`src/rtl/leds_ctrl_pkg.sv`:
```
// Shared definitions for the button-to-LED controller: mode encodings and sizing helpers.
// Latency: n/a (types and constant functions only).
// Backpressure: n/a.
package leds_ctrl_pkg;

   // Per-channel LED mode; one press advances to the next entry, DIM wraps to OFF.
   typedef enum logic [1:0] {
      MODE_OFF   = 2'd0,
      MODE_ON    = 2'd1,
      MODE_BLINK = 2'd2,
      MODE_DIM   = 2'd3
   } mode_t;

   // Width of a counter holding 0..n-1; never narrower than one bit.
   function automatic int cnt_width(input int n);
      return (n <= 2) ? 1 : $clog2(n);
   endfunction

   // Press-driven mode sequence: OFF -> ON -> BLINK -> DIM -> OFF.
   function automatic mode_t next_mode(input mode_t m);
      mode_t r;
      case (m)
         MODE_OFF:   r = MODE_ON;
         MODE_ON:    r = MODE_BLINK;
         MODE_BLINK: r = MODE_DIM;
         default:    r = MODE_OFF;
      endcase
      return r;
   endfunction

endpackage

```
`src/rtl/led_debounce.sv`:
```
// One button channel: 2-flop synchroniser, debounce filter and registered rising-edge pulse.
// Latency: clean but rise to press pulse is 2 + DEBOUNCE + 1 clk cycles.
// Backpressure: none; press is a one-cycle pulse the consumer must take when it appears.
//
// Ports:
//   clk, rst_n : clock, asynchronous active-low reset
//   but        : raw asynchronous button, active-high
//   stable     : debounced button level
//   press      : one-cycle pulse, the cycle after stable goes 0->1
module led_debounce
   import leds_ctrl_pkg::*;
#(
   parameter int DEBOUNCE = 1000
) (
   input  logic clk,
   input  logic rst_n,
   input  logic but,
   output logic stable,
   output logic press
);

   localparam int            CW       = cnt_width(DEBOUNCE);
   localparam logic [CW-1:0] CNT_LAST = CW'(DEBOUNCE - 1);

   logic          sync1;
   logic          sync2;
   logic          stable_q;
   logic [CW-1:0] cnt;

   always_ff @(posedge clk or negedge rst_n) begin
      if (!rst_n) begin
         sync1    <= 1'b0;
         sync2    <= 1'b0;
         stable   <= 1'b0;
         stable_q <= 1'b0;
         cnt      <= '0;
         press    <= 1'b0;
      end else begin
         sync1 <= but;
         sync2 <= sync1;

         // The counter only runs while the synchronised input disagrees with
         // the accepted level; any return to agreement restarts the count, so a
         // disagreement must persist DEBOUNCE consecutive cycles to be accepted.
         if (sync2 == stable) begin
            cnt <= '0;
         end else if (cnt == CNT_LAST) begin
            stable <= sync2;
            cnt    <= '0;
         end else begin
            cnt <= cnt + 1'b1;
         end

         // Edge detect on the accepted level; release edges are ignored.
         stable_q <= stable;
         press    <= stable & ~stable_q;
      end
   end

endmodule

```
`src/rtl/leds_ctrl.sv`:
```
// N-channel button-to-LED controller: each accepted press steps its channel OFF->ON->BLINK->DIM.
// Latency: press pulse to mode update 1 cycle; mode/blink phase/PWM count to led 1 cycle.
// Backpressure: none; all outputs are free-running registered levels or single-cycle pulses.
//
// Ports:
//   clk, rst_n : clock, asynchronous active-low reset
//   but[N]     : raw asynchronous buttons, active-high
//   led[N]     : registered LED drives, active-high
//   press[N]   : one-cycle pulse per accepted (debounced rising-edge) press
//   mode[2N]   : current mode per channel, channel i at bits [2i+1:2i]
module leds_ctrl
   import leds_ctrl_pkg::*;
#(
   parameter int N         = 2,
   parameter int DEBOUNCE  = 1000,
   parameter int BLINK_DIV = 6000000,
   parameter int PWM_BITS  = 4,
   parameter int DUTY      = 4
) (
   input  logic             clk,
   input  logic             rst_n,
   input  logic [N-1:0]     but,
   output logic [N-1:0]     led,
   output logic [N-1:0]     press,
   output logic [2*N-1:0]   mode
);

   localparam int              BW         = cnt_width(BLINK_DIV);
   localparam logic [BW-1:0]   BLINK_LAST = BW'(BLINK_DIV - 1);
   // One extra bit so DUTY = 2^PWM_BITS is representable and yields a constant-on LED.
   localparam logic [PWM_BITS:0] DUTY_V   = (PWM_BITS + 1)'(DUTY);

   // Debounced levels are not consumed here; only the press pulses drive the FSMs.
   logic [N-1:0]        stable_unused;
   mode_t               mode_q [N];
   logic [BW-1:0]       blink_cnt;
   logic                blink_phase;
   logic [PWM_BITS-1:0] pwm_cnt;
   logic                dim_on;

   // ---------------- per-channel input conditioning ----------------
   for (genvar g = 0; g < N; g++) begin : g_chan
      led_debounce #(
         .DEBOUNCE (DEBOUNCE)
      ) u_debounce (
         .clk    (clk),
         .rst_n  (rst_n),
         .but    (but[g]),
         .stable (stable_unused[g]),
         .press  (press[g])
      );

      assign mode[2*g +: 2] = mode_q[g];
   end

   // ---------------- mode FSMs, one per channel ----------------
   // Each channel advances independently on its own press pulse.
   always_ff @(posedge clk or negedge rst_n) begin
      if (!rst_n) begin
         for (int i = 0; i < N; i++) begin
            mode_q[i] <= MODE_OFF;
         end
      end else begin
         for (int i = 0; i < N; i++) begin
            if (press[i]) begin
               mode_q[i] <= next_mode(mode_q[i]);
            end
         end
      end
   end

   // ---------------- shared blink prescaler ----------------
   // Free-running from reset; a channel entering BLINK joins the current phase
   // rather than restarting it, so all blinking channels stay in step.
   always_ff @(posedge clk or negedge rst_n) begin
      if (!rst_n) begin
         blink_cnt   <= '0;
         blink_phase <= 1'b0;
      end else if (blink_cnt == BLINK_LAST) begin
         blink_cnt   <= '0;
         blink_phase <= ~blink_phase;
      end else begin
         blink_cnt <= blink_cnt + 1'b1;
      end
   end

   // ---------------- shared PWM counter ----------------
   // Natural binary wrap at 2^PWM_BITS-1 -> 0 gives the PWM period.
   always_ff @(posedge clk or negedge rst_n) begin
      if (!rst_n) begin
         pwm_cnt <= '0;
      end else begin
         pwm_cnt <= pwm_cnt + 1'b1;
      end
   end

   assign dim_on = ({1'b0, pwm_cnt} < DUTY_V);

   // ---------------- registered LED drives ----------------
   always_ff @(posedge clk or negedge rst_n) begin
      if (!rst_n) begin
         led <= '0;
      end else begin
         for (int i = 0; i < N; i++) begin
            case (mode_q[i])
               MODE_OFF:   led[i] <= 1'b0;
               MODE_ON:    led[i] <= 1'b1;
               MODE_BLINK: led[i] <= blink_phase;
               MODE_DIM:   led[i] <= dim_on;
               default:    led[i] <= 1'b0;
            endcase
         end
      end
   end

endmodule

```
`config.mk`:
```
export PLATFORM = asap7
export DESIGN_NAME = leds_ctrl
export DESIGN_NICKNAME = d
export VERILOG_FILES = /design/src/rtl/leds_ctrl_pkg.sv /design/src/rtl/led_debounce.sv /design/src/rtl/leds_ctrl.sv
export SDC_FILE = /design/constraint.sdc
export NUM_CORES = 1
export LEC_CHECK = 0
export BUFFER_PORTS_ARGS = -buffer_cell BUFx4_ASAP7_75t_R
export CORE_ASPECT_RATIO = 0.5
export CORE_UTILIZATION = 40
export CORNER = BC
export CTS_BUF_LIST = BUFx8_ASAP7_75t_R
export CTS_CLUSTER_SIZE = 25
export DETAILED_ROUTE_END_ITERATION = 8
export PLACE_DENSITY_LB_ADDON = 0.12
export SLEW_MARGIN = 10
export SYNTH_ARGS = -nofsm -noshare
export SYNTH_HDL_FRONTEND = slang
export SYNTH_SLANG_ARGS = --single-unit
```
`constraint.sdc`:
```
# times in ps, capacitances in fF
create_clock -name clk -period 230 [get_ports clk]
set_input_delay 34.5 -clock clk [delete_from_list [all_inputs] [get_ports clk]]
set_output_delay 34.5 -clock clk [all_outputs]
set_load 2 [all_outputs]
```
==> flow_summary.yaml, run 1 <==
setup_path:
  critPathCaptureType: "flip-flop"
  crit_arrival_ps: 235
  cp.required_ps: 255
  critPathMaxStageDelay_ps: 54
  r2r_cells: 5
  worstPathMaxFanout: 6
  r2r_setup_slack_ps: 20
  cpMostUsedCell: "OR3x1"
  crit_path_start: "blink_cnt[1]"
  crit_path_start_kind: "flip-flop"
  rr_startpoint: "blink_cnt[1]"
  cpMaxStageDelayCell: "DFFASRHQNx1"
  r2r-end: "blink_cnt[18]"
  crit_chain: "OR4x2 -> OR3x1 -> BUFx3 -> OR3x1 -> AOI22x1"
  critPathKind: "flip-flop to flip-flop"
synthesis:
  synth.ff_latch_count: 64
  synth_cell_types: 24
  ys.flop_type: "DFFASRHQNx1"
  synth_commonest_cells: "DFFASRHQNx1 (64), AND3x1 (20), INVx1 (19), OR3x1 (19)"
  yosys.area_share.simple: 0.2324
  synth_xor_area_frac: 0.07977
  synth_comb_area_leader: "simple AND/OR/NAND/NOR gates"
  async_flop_share: 1.000
  synthAdderAreaFrac: 0
  synth_compound_area_frac: 0.07977
  synth_cells: 247
  synth_area_leaders: "DFFASRHQNx1 (57%), XOR2x2 (6.8%), OAI21x1 (4.7%)"
  syn_area_per_cell_sq_um: 0.1709
  yosysTopAreaCell: "DFFASRHQNx1"
  synth_most_common_cell: "DFFASRHQNx1"
  yosysSeqAreaShare: 0.5746
  synth.cell_area_sq_um: 42.22
  yosysWarningCount: 1
  synth_top_area_share: 0.5746
power_and_ir_drop:
  ir_drop_mv: 4.152
  p_leak_nw: 22.81
  p_per_area_nw_per_um2: 13670
  finalPower_mw: 0.6846
detailed_routing:
  ant_nets: 0
  viasPerCell: 6.382
  wl_per_cell_microns: 1.579
  wl_microns: 616
  via_count: 2489
  drtIter0Drc: 60
  dr.pass1.iters: 4
  post-route-drc-count: 0
global_route:
  grt_max_degree: 65
  grt_pass1_wl_microns: 1063
  grt_usage: 0.05432
  grt_pass1_vias: 2335
  grt-ovfl-total: 0
placement:
  portBuffers: 11
  gp_congestion: 0.5702
  post-dp-hpwl_microns: 431.3
  dp_cells: 372
  pre_cts_ws_ps: 22.49
timing:
  hold_viol_final: 0
  timing.setup.tns_ps: 0
  setup_viol: 0
  min_period_ps: 209.7
  relSlewSlack: 0.6115
  clock_skew_ps: 2.230
  worst_slew_pin_slew_ps: 124.3
  maxSlewViolCount: 0
  period_share: 0.9119
  max_freq_mhz: 4768
  setup_slack_ps: 20.27
  rsz0062_at_grt: "false"
cts:
  root_buffer: "BUFx8"
  cts_max_path_buffers: 2
  clk_pin_slew_worst_paths_ps: 11
  cts.sinks: 64
  tritoncts: "done"
  numCtsBuffers: 9
  htree_levels: 3
  clk_latency_ps: 40
  cts.repair.resized: 0
floorplanning:
  fp.coreArea_sq_um: 101.6
  die-area_sq_um: 153.1
  ioPinCount: 12
  die_h_microns: 9.265
  die-width_microns: 16.53
  rows: 26
  start_util: 0.4156
cells_and_area:
  layout.nets: 337
  num_antenna_cells: 0
  area_growth_pct: 18.61
  drive_gt1_frac: 0.2544
  instances_no_fill: 390
min_path:
  hp-class: "input port to flip-flop"
  min_to: "g_chan[1].u_debounce.sync1"
  min-delay-start: "but[1]"
  whs_path_depth: 2
outcome:
  status: "finished, final reports clean"
job:
  drv_cap: 0
==> timing repair <==
action / in CTS / in global routing
setup buffers: 0 / 0
endpoints found under the hold margin: 2 / 0
hold buffers: 2 / 0
==> cells by family after synthesis <==
group	after synthesis
AND/OR/NAND/NOR	105
XOR/XNOR	21
buffers and inverters	26
AO/OA/AOI/OAI	30
flip-flops	64
other	1
==> worst max-delay path, delay by kind of cell, from the launching register on <==
kind / cells / cell delay, ps
AO/OA/AOI/OAI: 1 / 12
buffers and inverters: 1 / 24
AND/OR/NAND/NOR: 3 / 105
flip-flops: 1 / 54
==> power breakdown <==
group / total [mW] / leakage [nW] / internal, mW / switching, mW
clock: 0.392 / 1.96 / 0.240 / 0.152
sequential: 0.259 / 6.64 / 0.254 / 0.00527
combinational: 0.0331 / 14.2 / 0.0102 / 0.0229
total: 0.685 / 22.8 / 0.504 / 0.180
==> how the worst max path moves through the flow <==
stage          slack [ps]       endpoint
2_1_floorplan          15    blink_phase
3_3_place_gp           26    blink_phase
3_5_place_dp           22  blink_cnt[18]
4_1_cts                20  blink_cnt[18]
5_1_grt                14  blink_cnt[18]
6_report               20  blink_cnt[18]
==> layout make-up <==
| class | instances | area, sq um |
|---|---|---|
| inverters | 19 | 0.8311 |
| flip-flops and latches | 64 | 24.26 |
| multi-input cells | 156 | 16.55 |
| repair buffers | 19 | 1.793 |
| clock buffers | 12 | 2.100 |
| fillers | 507 | 51.51 |
| well taps | 52 | 1.516 |
| tie cells | 64 | 2.799 |
| clock inverters | 4 | 0.2333 |
==> metrics by stage <==
stage,utilization,hold WS (ps),cell area [sq um]
after floorplan,-,17.60,44.98
after global placement,0.4686,31.17,47.60
after detailed placement,0.4686,31.12,47.60
after CTS,0.4930,8.896,50.08
after global routing,0.4930,8.193,50.08
final,0.4930,10.11,50.08
==> cells in the final DEF, fill, tap and decap left out, drive strengths merged, types with 5 or more instances in the layout <==
cell type	synthesis	routed
OA211	5	5
XOR2	18	18
AND3	20	20
TIEHI	1	64
OR5	8	8
OAI21	17	17
OR4	13	13
INV	19	23
OR2	6	6
NAND2	18	18
AND2	14	14
DFFASRHQN	64	64
BUF	7	31
OR3	21	21
==> state kept, by name, indices dropped and copies added (netlist names) <==
name	flops
blink_cnt	23
g_chan.u_debounce.cnt	20
mode	4
pwm_cnt	4
g_chan.u_debounce.press	2
g_chan.u_debounce.stable	2
g_chan.u_debounce.stable_q	2
g_chan.u_debounce.sync1	2
g_chan.u_debounce.sync2	2
led	2
blink_phase	1
==> routing by layer <==
layer  routed length (microns)  track usage  share of wire  up-vias
M1                           -            -              -      955
M2                         253       0.1177           0.41     1414
M3                         308       0.1071           0.50      101
M4                          42      0.02402          0.068       19
M5                          12      0.01743          0.019        0
M6                           0            0              0        0
M7                           0            0              0        -
Note: power is estimated with default switching activity, not from simulation.
==> run 2, diff against run 1 <==
--- a/config.mk
+++ b/config.mk
@@ -7,7 +7,7 @@
 export LEC_CHECK = 0
 export BUFFER_PORTS_ARGS = -buffer_cell BUFx4_ASAP7_75t_R
 export CORE_ASPECT_RATIO = 0.5
-export CORE_UTILIZATION = 40
+export CORE_UTILIZATION = 56
 export CORNER = BC
 export CTS_BUF_LIST = BUFx8_ASAP7_75t_R
 export CTS_CLUSTER_SIZE = 25
==> flow_summary.yaml, run 2 (synthesis gave the netlist of run 1 again) <==
detailed_routing:
  dr_wl_m4_microns: 48
  via_count: 2521
  m3_length_microns: 330
  wl_microns: 619
  ant_nets: 0
  drtIter0Drc: 63
  m2_length_microns: 224
  wl_per_cell_microns: 1.620
  post-route-drc-count: 0
  viasPerCell: 6.599
  dr.pass1.iters: 2
setup_path:
  worstPathMaxFanout: 9
  crit_arrival_ps: 236
  critPathKind: "flip-flop to flip-flop"
  critPathCaptureType: "flip-flop"
  crit_path_start_kind: "flip-flop"
  cp.required_ps: 255
timing:
  maxSlewViolCount: 0
  period_share: 0.9143
  rsz0062_at_grt: "false"
  timing.setup.tns_ps: 0
  clock_skew_ps: 2.460
  setup_viol: 0
  worst_slew_pin_slew_ps: 150.5
  min_period_ps: 210.3
  hold_viol_final: 0
  max_freq_mhz: 4755
  relSlewSlack: 0.5297
floorplanning:
  fp.coreArea_sq_um: 72.49
  rows: 22
  die-width_microns: 14.28
  start_util: 0.5825
  die_h_microns: 8.140
  ioPinCount: 12
  die-area_sq_um: 116.2
cells_and_area:
  layout.nets: 337
  reg.largest.list: "blink_cnt (23), g_chan.u_debounce.cnt (20)"
  num_antenna_cells: 0
  final_cell_mix: "DFFASRHQNx1 (64), TIEHIx1 (64), INVx1 (22), AND3x1 (20), OR3x1 (19)"
  largest_register_ffs: 23
  area_growth_pct: 17.47
  instances_no_fill: 382
  drive_gt1_frac: 0.2515
  top_register: "blink_cnt"
global_route:
  grt_pass1_wl_microns: 1038
  grt_pass1_vias: 2312
  grt_usage: 0.06961
  grt-ovfl-total: 0
  use_m4: 0.03202
  grtUsagem2: 0.1431
  grt_max_degree: 65
  grt_use_m3: 0.1453
  grt-busiest-layer: "M3"
placement:
  portBuffers: 11
  post-dp-hpwl_microns: 443.5
  gp_congestion: 0.4978
  dp_cells: 364
cts:
  cts_max_path_buffers: 2
  cts.sinks: 64
  htree_levels: 3
  clk_latency_ps: 40
  cts_hold_buf: 2
  cts_setup_buffers: 0
  tritoncts: "done"
  clk_pin_slew_worst_paths_ps: 11
  numCtsBuffers: 9
  cts.repair.resized: 0
  root_buffer: "BUFx8"
power_and_ir_drop:
  ir_drop_mv: 4.489
  p_leak_nw: 22.55
  finalPower_mw: 0.6479
  p_per_area_nw_per_um2: 13060
min_path:
  hp-class: "input port to async pin"
outcome:
  status: "finished, final reports clean"
job:
  drv_cap: 0
[run 2: cell count changes in the layout (fill, tap and decap cells not counted)]
cell,delta
INVx2,+1
INVx1,+1
BUFx8,-2
[run 2: report_power, final]
part | leakage [nW] | internal, mW | switching, mW
Combinational | 14.2 | 0.0102 | 0.0228
Sequential | 6.64 | 0.254 | 0.00531
Clock | 1.70 | 0.204 | 0.152
Total | 22.6 | 0.468 | 0.180
[run 2: area by class of cell]
type                    instances  area, sq um
clock inverters                 6       0.3353
flip-flops and latches         64        24.26
tie cells                      64        2.799
fillers                       372        22.89
multi-input cells             156        16.55
repair buffers                 19        1.793
clock buffers                  10        1.750
inverters                      19       0.8311
well taps                      44        1.283
[run 2: final timing paths]
check	start	to	slack, ps	depth (start not counted)
max in group asynchronous	rst_n	blink_cnt[10]	181	1
min	rst_n	g_chan[1].u_debounce.cnt[9]	2	1
min reg2reg	g_chan[0].u_debounce.sync1	g_chan[0].u_debounce.sync2	30	1
max reg2reg	blink_cnt[1]	blink_phase	20	4
max	blink_cnt[1]	blink_phase	20	4
min in group clk	but[1]	g_chan[1].u_debounce.sync1	11	2
[run 2: through the flow]
step	hold slack [ps]	utilization	worst slack, ps	instance area, sq um
2_1_floorplan	17.60	-	15.20	44.98
3_3_place_gp	31.23	0.6535	26.92	47.37
3_5_place_dp	31.12	0.6535	23.48	47.37
4_1_cts	9.924	0.6842	21.39	49.60
5_1_grt	8.738	0.6842	15.03	49.60
6_report	1.730	0.6842	19.71	49.60
[run 2: critical path, stage by stage, from the launching register on]
cell and delay [ps]:
DFFASRHQNx1 53, OR5x1 39, OR4x1 31, OR4x2 42, XOR2x2 29
[run 2: metal layers]
metal	part of all wire	up-vias
M7	0	-
M6	0	0
M5	0.023	0
M4	0.078	21
M3	0.53	126
M2	0.36	1419
M1	-	955
==> run 3, diff against run 2 <==
--- a/config.mk
+++ b/config.mk
@@ -5,13 +5,13 @@
 export SDC_FILE = /design/constraint.sdc
 export NUM_CORES = 1
 export LEC_CHECK = 0
-export BUFFER_PORTS_ARGS = -buffer_cell BUFx4_ASAP7_75t_R
 export CORE_ASPECT_RATIO = 0.5
 export CORE_UTILIZATION = 56
 export CORNER = BC
 export CTS_BUF_LIST = BUFx8_ASAP7_75t_R
 export CTS_CLUSTER_SIZE = 25
 export DETAILED_ROUTE_END_ITERATION = 8
+export DONT_BUFFER_PORTS = 1
 export PLACE_DENSITY_LB_ADDON = 0.12
 export SLEW_MARGIN = 10
 export SYNTH_ARGS = -nofsm -noshare
==> constraint.sdc (replaced) <==
# times in ps, capacitances in fF
create_clock -name clk -period 230 [get_ports clk]
set_input_delay 34.5 -clock clk [delete_from_list [all_inputs] [get_ports clk]]
set_output_delay 34.5 -clock clk [all_outputs]
set_load 1 [all_outputs]
==> flow_summary.yaml, run 3 (synthesis gave the netlist of run 1 again) <==
power_and_ir_drop:
  p_seq_frac: 0.405
  p_switching_mw: 0.1878
  p_comb_frac: 0.051
  swShare: 0.2936
  p_per_area_nw_per_um2: 13150
  power.internal_mw: 0.4519
  ir_drop_mv: 5.746
  p_leak_nw: 21.55
  clockPowerShare: 0.544
floorplanning:
  die-area_sq_um: 116.2
  die_h_microns: 8.140
  ioPinCount: 12
  start_util: 0.5825
  rows: 22
  die-width_microns: 14.28
  fp.coreArea_sq_um: 72.49
placement:
  portBuffers: 0
  gp_congestion: 0.4907
  pre_cts_ws_ps: 23.24
  post-dp-hpwl_microns: 432.7
timing:
  relSlewSlack: 0.2977
  maxSlewViolCount: 0
  hold_viol_final: 0
  whs_ps: 4.645
  clock_skew_ps: 2.294
  rsz0062_at_grt: "false"
  min_period_ps: 210.5
  max_freq_mhz: 4751
  setup_slack_ps: 19.53
  worst_slew_pin_slew_ps: 224.7
  timing.setup.tns_ps: 0
  setup_viol: 0
  period_share: 0.9151
cts:
  numCtsBuffers: 9
  htree_levels: 3
  clk_latency_ps: 40
  tritoncts: "done"
  root_buffer: "BUFx8"
  cts.sinks: 64
  clk_pin_slew_worst_paths_ps: 12
  cts_max_path_buffers: 2
setup_path:
  rr_startpoint: "blink_cnt[1]"
  crit_path_start_kind: "flip-flop"
  cpMaxStageDelayCell: "DFFASRHQNx1"
  crit_chain: "OR5x1 -> OR4x1 -> OR4x2 -> XOR2x2"
  crit_arrival_ps: 236
  critPathMaxStageDelay_ps: 54
  cp.required_ps: 256
  r2r-end: "blink_phase"
  critPathCaptureType: "flip-flop"
  r2r_cells: 4
  r2r_setup_slack_ps: 20
  critPathKind: "flip-flop to flip-flop"
  worstPathMaxFanout: 9
outcome:
  status: "finished, final reports clean"
min_path:
  min-delay-start: "but[0]"
  min_to: "g_chan[0].u_debounce.sync1"
  whs_path_depth: 2
  hp-class: "input port to flip-flop"
cells_and_area:
  drive_gt1_frac: 0.2394
  final_cell_mix: "DFFASRHQNx1 (64), TIEHIx1 (64), INVx1 (20), AND3x1 (20), OR3x1 (19)"
  top_register: "blink_cnt"
  largest_register_ffs: 23
  num_antenna_cells: 0
  layout.nets: 329
  reg.largest.list: "blink_cnt (23), g_chan.u_debounce.cnt (20)"
  area_growth_pct: 15.23
detailed_routing:
  post-route-drc-count: 0
  dr.pass1.iters: 4
  ant_nets: 0
  drtIter0Drc: 74
  via_count: 2482
  wl_per_cell_microns: 1.591
  viasPerCell: 6.636
  wl_microns: 595
global_route:
  grt_pass1_vias: 2284
  grt_usage: 0.06796
  grt_pass1_wl_microns: 1019
  grt-ovfl-total: 0
  grt_max_degree: 65
job:
  drv_cap: 0
==> run 3: metal layers <==
layer  GRT usage  vias up  routed length (microns)
M4       0.03269       22                       45
M6             0        0                        0
M1             -      939                        -
M7             0        -                        0
M3        0.1401      120                      318
M2        0.1444     1401                      220
M5       0.01575        0                       11
==> run 3: timing repair <==
action,CTS,global route
hold buffers,5,0
gates resized for setup,0,0
endpoints found under the hold margin,66,0
setup buffers,0,0
==> run 3: area by class of cell <==
class                           instances  area, sq um
Clock inverter                          7       0.4666
Tap cell                               44        1.283
Sequential cell                        64        24.26
Inverter                               19       0.8311
Multi-Input combinational cell        156        16.55
Timing Repair Buffer                   11       0.8894
Fill cell                             373        23.84
Tie cell                               64        2.799
Clock buffer                            9        1.575
==> run 3: critical path: cells and delay by family (launching register included) <==
kind	cells	cell delay, ps
DFF	1	54
xor gates and xnor gates	1	29
and+or+nand+nor	3	112
==> run 3: power by group through the flow <==
stage               Clock, mW  Sequential, mW  Combinational (mW)
finish                  0.348           0.259              0.0324
global route            0.367           0.259              0.0348
CTS                     0.354           0.259              0.0322
detailed placement          0           0.264              0.0225
global placement            0           0.264              0.0221
floorplan                   0           0.264              0.0214
==> run 3: worst max-delay path by stage <==
stage,startpoint,end
after CTS,blink_cnt[1],blink_phase
after floorplan,blink_cnt[0],blink_phase
final,blink_cnt[1],blink_phase
after detailed placement,blink_cnt[1],blink_phase
after global routing,blink_cnt[1],blink_phase
after global placement,blink_cnt[1],blink_phase
==> run 3: stage by stage <==
step	instances	cell area (sq um)	util	total power [mW]
5_1_grt	374	48.65	0.6712	0.6609
3_5_place_dp	353	46.25	0.6380	0.2869
2_1_floorplan	310	44.98	-	0.2852
3_3_place_gp	353	46.25	0.6380	0.2863
4_1_cts	374	48.65	0.6712	0.6455
6_report	374	48.65	0.6712	0.6397
